File: src/rtl/snoop_arbiter.sv
// Two-requester round-robin arbiter for the CPU snoop port. Each requester has its
// own auto-incrementing address pointer. One transaction is in flight at a time.
module snoop_arbiter #(
  parameter int READ_LAT = 1
) (
  input  logic       clk,
  input  logic       reset,
  input  logic       req0,
  input  logic [1:0] op0,
  input  logic [7:0] data0,
  output logic       ack0,
  input  logic       req1,
  input  logic [1:0] op1,
  input  logic [7:0] data1,
  output logic       ack1,
  output logic [7:0] rdata,
  output logic       busy,
  output logic [7:0] snoopa,
  output logic [7:0] snoopd,
  input  logic [7:0] snoopq,
  output logic       snoopp,
  output logic       snoopm
);

  typedef enum logic [2:0] {IDLE, SETUP, STROBE, WAIT, ACK} state_t;

  localparam logic [2:0] LAT_INIT   = 3'(READ_LAT);
  localparam logic [1:0] OP_SETADDR = 2'b00;
  localparam logic [1:0] OP_PROG    = 2'b01;
  localparam logic [1:0] OP_READ    = 2'b10;
  localparam logic [1:0] OP_MEMW    = 2'b11;

  state_t     state_reg, state_next;
  logic       gnt_reg, gnt_next;
  logic       last_grant_reg, last_grant_next;
  logic [1:0] op_reg, op_next;
  logic [7:0] data_reg, data_next;
  logic [2:0] cnt_reg, cnt_next;
  logic [7:0] snoopa_reg, snoopa_next;
  logic [7:0] snoopd_reg, snoopd_next;
  logic [7:0] rdata_reg, rdata_next;
  logic [15:0] addr_flat;
  logic [1:0] ack_vec;

  logic       grant_sel;
  logic [1:0] op_sel;
  logic [7:0] data_sel;
  logic [7:0] addr_sel;

  // On a tie the requester that did not win last time gets the port.
  assign grant_sel = (req0 && req1) ? ~last_grant_reg : req1;
  assign op_sel    = grant_sel ? op1 : op0;
  assign data_sel  = grant_sel ? data1 : data0;
  assign addr_sel  = grant_sel ? addr_flat[15:8] : addr_flat[7:0];

  always_comb begin
    state_next      = state_reg;
    gnt_next        = gnt_reg;
    last_grant_next = last_grant_reg;
    op_next         = op_reg;
    data_next       = data_reg;
    cnt_next        = cnt_reg;
    snoopa_next     = snoopa_reg;
    snoopd_next     = snoopd_reg;
    rdata_next      = rdata_reg;
    case (state_reg)
      IDLE: begin
        if (req0 || req1) begin
          gnt_next        = grant_sel;
          last_grant_next = grant_sel;
          op_next         = op_sel;
          data_next       = data_sel;
          if (op_sel == OP_SETADDR) begin
            state_next = ACK;
          end else begin
            snoopa_next = addr_sel;
            snoopd_next = data_sel;
            state_next  = SETUP;
          end
        end
      end
      SETUP: begin
        if (op_reg == OP_READ) begin
          cnt_next   = LAT_INIT;
          state_next = WAIT;
        end else begin
          state_next = STROBE;
        end
      end
      STROBE: state_next = ACK;
      WAIT: begin
        if (cnt_reg == 3'd1) begin
          rdata_next = snoopq;
          state_next = ACK;
        end else begin
          cnt_next = cnt_reg - 3'd1;
        end
      end
      ACK:     state_next = IDLE;
      default: state_next = IDLE;
    endcase
  end

  always_ff @(posedge clk) begin
    if (reset) begin
      state_reg      <= IDLE;
      gnt_reg        <= 1'b0;
      last_grant_reg <= 1'b1;
      op_reg         <= OP_SETADDR;
      data_reg       <= 8'h00;
      cnt_reg        <= 3'd0;
      snoopa_reg     <= 8'h00;
      snoopd_reg     <= 8'h00;
      rdata_reg      <= 8'h00;
    end else begin
      state_reg      <= state_next;
      gnt_reg        <= gnt_next;
      last_grant_reg <= last_grant_next;
      op_reg         <= op_next;
      data_reg       <= data_next;
      cnt_reg        <= cnt_next;
      snoopa_reg     <= snoopa_next;
      snoopd_reg     <= snoopd_next;
      rdata_reg      <= rdata_next;
    end
  end

  // Per-requester pointer and ack; only the granted requester's pointer moves.
  for (genvar gi = 0; gi < 2; gi++) begin : g_req
    logic [7:0] addr_reg;
    always_ff @(posedge clk) begin
      if (reset) begin
        addr_reg <= 8'h00;
      end else if (state_reg == ACK && gnt_reg == 1'(gi)) begin
        addr_reg <= (op_reg == OP_SETADDR) ? data_reg : addr_reg + 8'd1;
      end
    end
    assign addr_flat[gi*8 +: 8] = addr_reg;
    assign ack_vec[gi] = (state_reg == ACK) && (gnt_reg == 1'(gi));
  end

  assign ack0   = ack_vec[0];
  assign ack1   = ack_vec[1];
  assign busy   = (state_reg != IDLE);
  assign snoopa = snoopa_reg;
  assign snoopd = snoopd_reg;
  assign rdata  = rdata_reg;
  assign snoopp = (state_reg == STROBE) && (op_reg == OP_PROG);
  assign snoopm = (state_reg == STROBE) && (op_reg == OP_MEMW);

endmodule
File: config.mk
export PLATFORM = asap7
export DESIGN_NAME = snoop_arbiter
export DESIGN_NICKNAME = d
export VERILOG_FILES = /design/src/rtl/snoop_arbiter.sv
export SDC_FILE = /design/constraint.sdc
export NUM_CORES = 1
export LEC_CHECK = 0
export ABC_AREA = 1
export BUFFER_PORTS_ARGS = -buffer_cell BUFx2_ASAP7_75t_R
export CORE_MARGIN = 1
export CORE_UTILIZATION = 25
export CORNER = BC
export CTS_CLUSTER_SIZE = 24
export DETAILED_ROUTE_END_ITERATION = 7
export PLACE_DENSITY_LB_ADDON = 0.25
export SLEW_MARGIN = 20
export SYNTH_ARGS = -nofsm -noshare
export SYNTH_HDL_FRONTEND = slang
export SYNTH_SLANG_ARGS = --single-unit
File: constraint.sdc
# times in ps, capacitances in fF
create_clock -name clk -period 170 [get_ports clk]
set_input_delay 34 -clock clk [delete_from_list [all_inputs] [get_ports clk]]
set_output_delay 34 -clock clk [all_outputs]
set_load 5 [all_outputs]
# Yosys cells after proc, flatten, opt, wreduce, memory -nomap -nowiden
# Cells that the tools add are included.
# totals
reg_bits	58
input_bits	32
word_cells	59
# op_classes
addsub	3
eq_ne	12
n_mux	14
n_bitwise	3
reduce_logical	16
# ops
cell	count
8-bit two-way mux	4
8-bit by 1-bit adder with 8-bit output, second input constant	2
3-bit two-way mux	5
3-bit one-hot mux with 4 select lines	1
2-bit != test, second input constant	4
3-bit by 1-bit == test with 1-bit output, second input constant	2
3-bit by 2-bit == test with 1-bit output, second input constant	2
3-bit one-hot mux with 2 select lines	1
2-bit AND reduction	3
3-bit AND reduction	2
1-bit logical AND	5
2-bit == test, second input constant	2
2-bit logical NOT	2
3-bit == test, second input constant	1
3-bit logical NOT	1
1-bit inverter	3
3-bit nonzero test	1
3-bit by 1-bit subtractor with 3-bit output, second input constant	1
2-bit by 1-bit == test with 1-bit output, second input constant	1
1-bit two-way mux	2
2-bit two-way mux	1
2-bit nonzero test	1
1-bit logical OR	1

# Logic depth before layout (Yosys ltp)
# logic_depth
word_depth	7
depth_mapped	8
mapped_depth_nobuf	7

# Worst setup path after synthesis
# OpenSTA, ideal clock, no wires.
# synth_path
path_kind	reg-to-reg
startpoint	reg state_reg[2]
endpoint	reg op_reg[0]
setup_time_ps	15.2
t_arrival_ps	179.0
slack_ps	-24.2
path_stages_with_launch	7
path_buffers	1
path_cell_list	DFFHQNx1 > INVx1 > NOR2x1 > NAND2x1 > BUFx6f > AOI21x1 > OA21x2
# synth_via
elab_chain_cells	2
# synth_rtl
item	line_no	text
start: declaration	33	state_t state_reg, state_next;
start signal: assignment	116	state_reg <= state_next;
3-bit logical NOT	66	case (state_reg)
2-bit AND reduction (no source line)	-	
end signal: assignment	119	op_reg <= op_next;
end: declaration	36	logic [1:0] op_reg, op_next;
# No other way between the ends.
# A chain may end at the register's enable or synchronous reset.

# Final worst setup path
# layout_path
startpoint	reg state_reg[2]
endpoint	out snoopp
# layout_via
elab_chain_cells	2
# layout_rtl
item	line_no	text
3-bit by 2-bit == test with 1-bit output	148	assign snoopp = (state_reg == STROBE) && (op_reg == OP_PROG);
1-bit logical AND	148	
end: declaration	21	output logic snoopp,
# No other way between the ends.

==> flow_metrics.tcl <==
set metrics [dict create \
    cts_max_path_buffers 2 \
    drive_gt1_share_pct 38.90 \
    antenna_cells 0 \
    ys_seq_area_share_pct 32.30 \
    grt_usage_pct 5.670 \
    path_max_fanout 5 \
    rsz0062_at_grt "true" \
    drc 0 \
    gp_congestion 0.5525 \
    io_pins 61 \
    power_density_nw_per_um2 33900 \
    synthArstFlopShare_pct 0 \
    fp.dieH_um 16.47 \
    fin_ws_ps -29.24 \
    core_um2 206.3 \
    place_area_um2 62.74 \
    postRouteAntennaNets 0 \
    syn_nets 462 \
    final-setup-viol-count 33 \
    largest_reg_flops 16 \
    cts_buffers 9 \
    end_kind "output pin" \
    p_leak_nw 46.32 \
    synthCells 430 \
    synth_top_cell_area_share_pct 32.30 \
    period_needed_ps 199.2 \
    syn_area_um2 52.36 \
    viasPerCell 6.060 \
    synth_flop_cell "DFFHQNx1" \
    nets 572 \
    synth-seq-cells 58 \
    ctsHtreeMaxLevel 3 \
    cap_violations 0 \
    die_w_um 16.47 \
    drt_iter0_markers 50 \
    synth_area_leader_cell "DFFHQNx1" \
    critPathMaxStageDelay_ps 47 \
    syn_avg_cell_area_um2 0.1218 \
    insertion_delay_ps 47 \
    worst_slew_pin_slew_ps 60.56 \
    routed_wl_um 1221 \
    status "complete, but fails checks" \
    synth_top_cells_by_area "DFFHQNx1, AOI21x1, OAI21x1" \
    final_area_um2 70.29 \
    cts_sinks 58 \
    grt_pass1_vias 3848 \
    fin_tns_setup_ps -503.3 \
    power_mw 2.383 \
    ir_worst_vdd_uv 6590 \
    num_vias 3945 \
    place_hpwl_um 937.9 \
    dr.pass1.iters 2 \
    violations "negative setup slack" \
    synth_common_cells "INVx1, DFFHQNx1, NOR2x1" \
    required_ps 136 \
    clkTransAtPathRegs_ps 18 \
    cts-root-buf "BUFx4" \
    worst-setup-path-type "flip-flop to output pin" \
    numPortBuffers 60 \
    critical_path.slowest_cell "DFFHQNx2" \
    finalHoldViolations 0 \
    wl_per_cell_um 1.876 \
    slew_headroom_pct 81.07 \
    yosysMostFrequentCell "INVx1" \
    arrival_ps 165 \
    overflow 0 \
    yosys_warnings 1 \
    initial_core_util_pct 25.38 \
    fmax_ghz 5.019 \
    die_area_um2 271.3 \
    finalCritPeriodShare_pct 117.2 \
    yosys.cell_types.count 22 \
    grt_max_degree 25 \
    hold_class "input pin to flip-flop" \
    area_growth_pct 34.25 \
    path_cells "INVx3, BUFx6f, NOR2x2, AND4x1, BUFx3" \
    grt_pass1_wl_um 1930 \
    drv_slew 0 \
    critPathLaunchType "flip-flop" \
    clock_skew_ps 3.388 \
    rows 53 \
    cts_tree "done" \
]
[cells in the final DEF, fill, tap and decap left out, drive strengths merged, types with 4 or more instances in the layout]
master  Yosys  final
BUF        23    138
INV        60     60
DFFHQN     58     58
NOR2       51     51
AOI21      47     47
NAND2      41     41
OAI21      38     38
OA21       29     29
AO21       24     24
NAND3      22     22
AND3       10     10
NOR3        7      7
AND2        7      7
AND4        4      4
[power by group]
| group | switching, mW | total (mW) | internal, mW |
|---|---|---|---|
| Clock | 0.225 | 0.794 | 0.569 |
| Sequential | 0.0565 | 0.687 | 0.631 |
| Combinational | 0.526 | 0.902 | 0.376 |
[worst max-delay path: cells and delay by family, from the launching register on]
kind	cells	cell delay [ps]
buffers and inverters	3	42
flip-flops	1	47
AND/OR/NAND/NOR	2	28
[final cells by class]
type	count	area [um^2]
well taps	106	3.091
inverters	60	2.668
repair buffers	122	10.92
multi-input cells	289	33.21
fillers	981	136.0
clock buffers	16	3.455
flip-flops and latches	58	16.94
[metal layers]
metal	wire, um	track usage (%)
M2	505	12.43
M3	606	11.30
M4	76	2.649
M5	32	1.236
M6	0	0
M7	0	0
[logic make-up (layout without fill, tap and decap cells)]
group                  after synthesis  count (layout)  synth area share [%]
AO/OA/AOI/OAI                      138             138                 28.60
XOR/XNOR                             4               4                 1.225
flip-flops                          58              58                 32.30
buffers and inverters               83             198                 8.800
AND/OR/NAND/NOR                    147             147                 29.07
[repair_timing]
item                                    CTS  global route
setup buffers                             7             5
cloned                                    0             1
hold buffers                              8             0
endpoints found under the setup margin   21            31
gates resized for setup                  14            22
endpoints found under the hold margin     8             0
pin swaps                                 4            22
[per-stage QoR]
step / hold WS [ps] / setup WS, ps / cells / util (%)
after floorplan: 35.16 / -7.977 / 430 / -
after global routing: 8.350 / -35.42 / 651 / 34.07
after global placement: 36.07 / -11.80 / 614 / 30.41
final: 11.33 / -29.24 / 651 / 34.07
after CTS: 9.499 / -32.88 / 645 / 32.82
after detailed placement: 36.22 / -12.20 / 614 / 30.41
[final timing paths]
| check | start | end | slack [ps] | cells after the start |
|---|---|---|---|---|
| worst max-delay path | state_reg[2]$_SDFFE_PP0P_ | snoopp | -29 | 5 |
| worst min-delay path | reset | g_req[1].addr_reg[0]$_SDFFE_PP0P_ | 11 | 3 |
| worst min register to register | rdata[0]$_SDFFE_PP0P_ | rdata[0]$_SDFFE_PP0P_ | 37 | 1 |
| worst max register to register | state_reg[2]$_SDFFE_PP0P_ | snoopa[2]$_SDFFE_PP0P_ | -27 | 9 |
(Power assumes the default switching activity.)
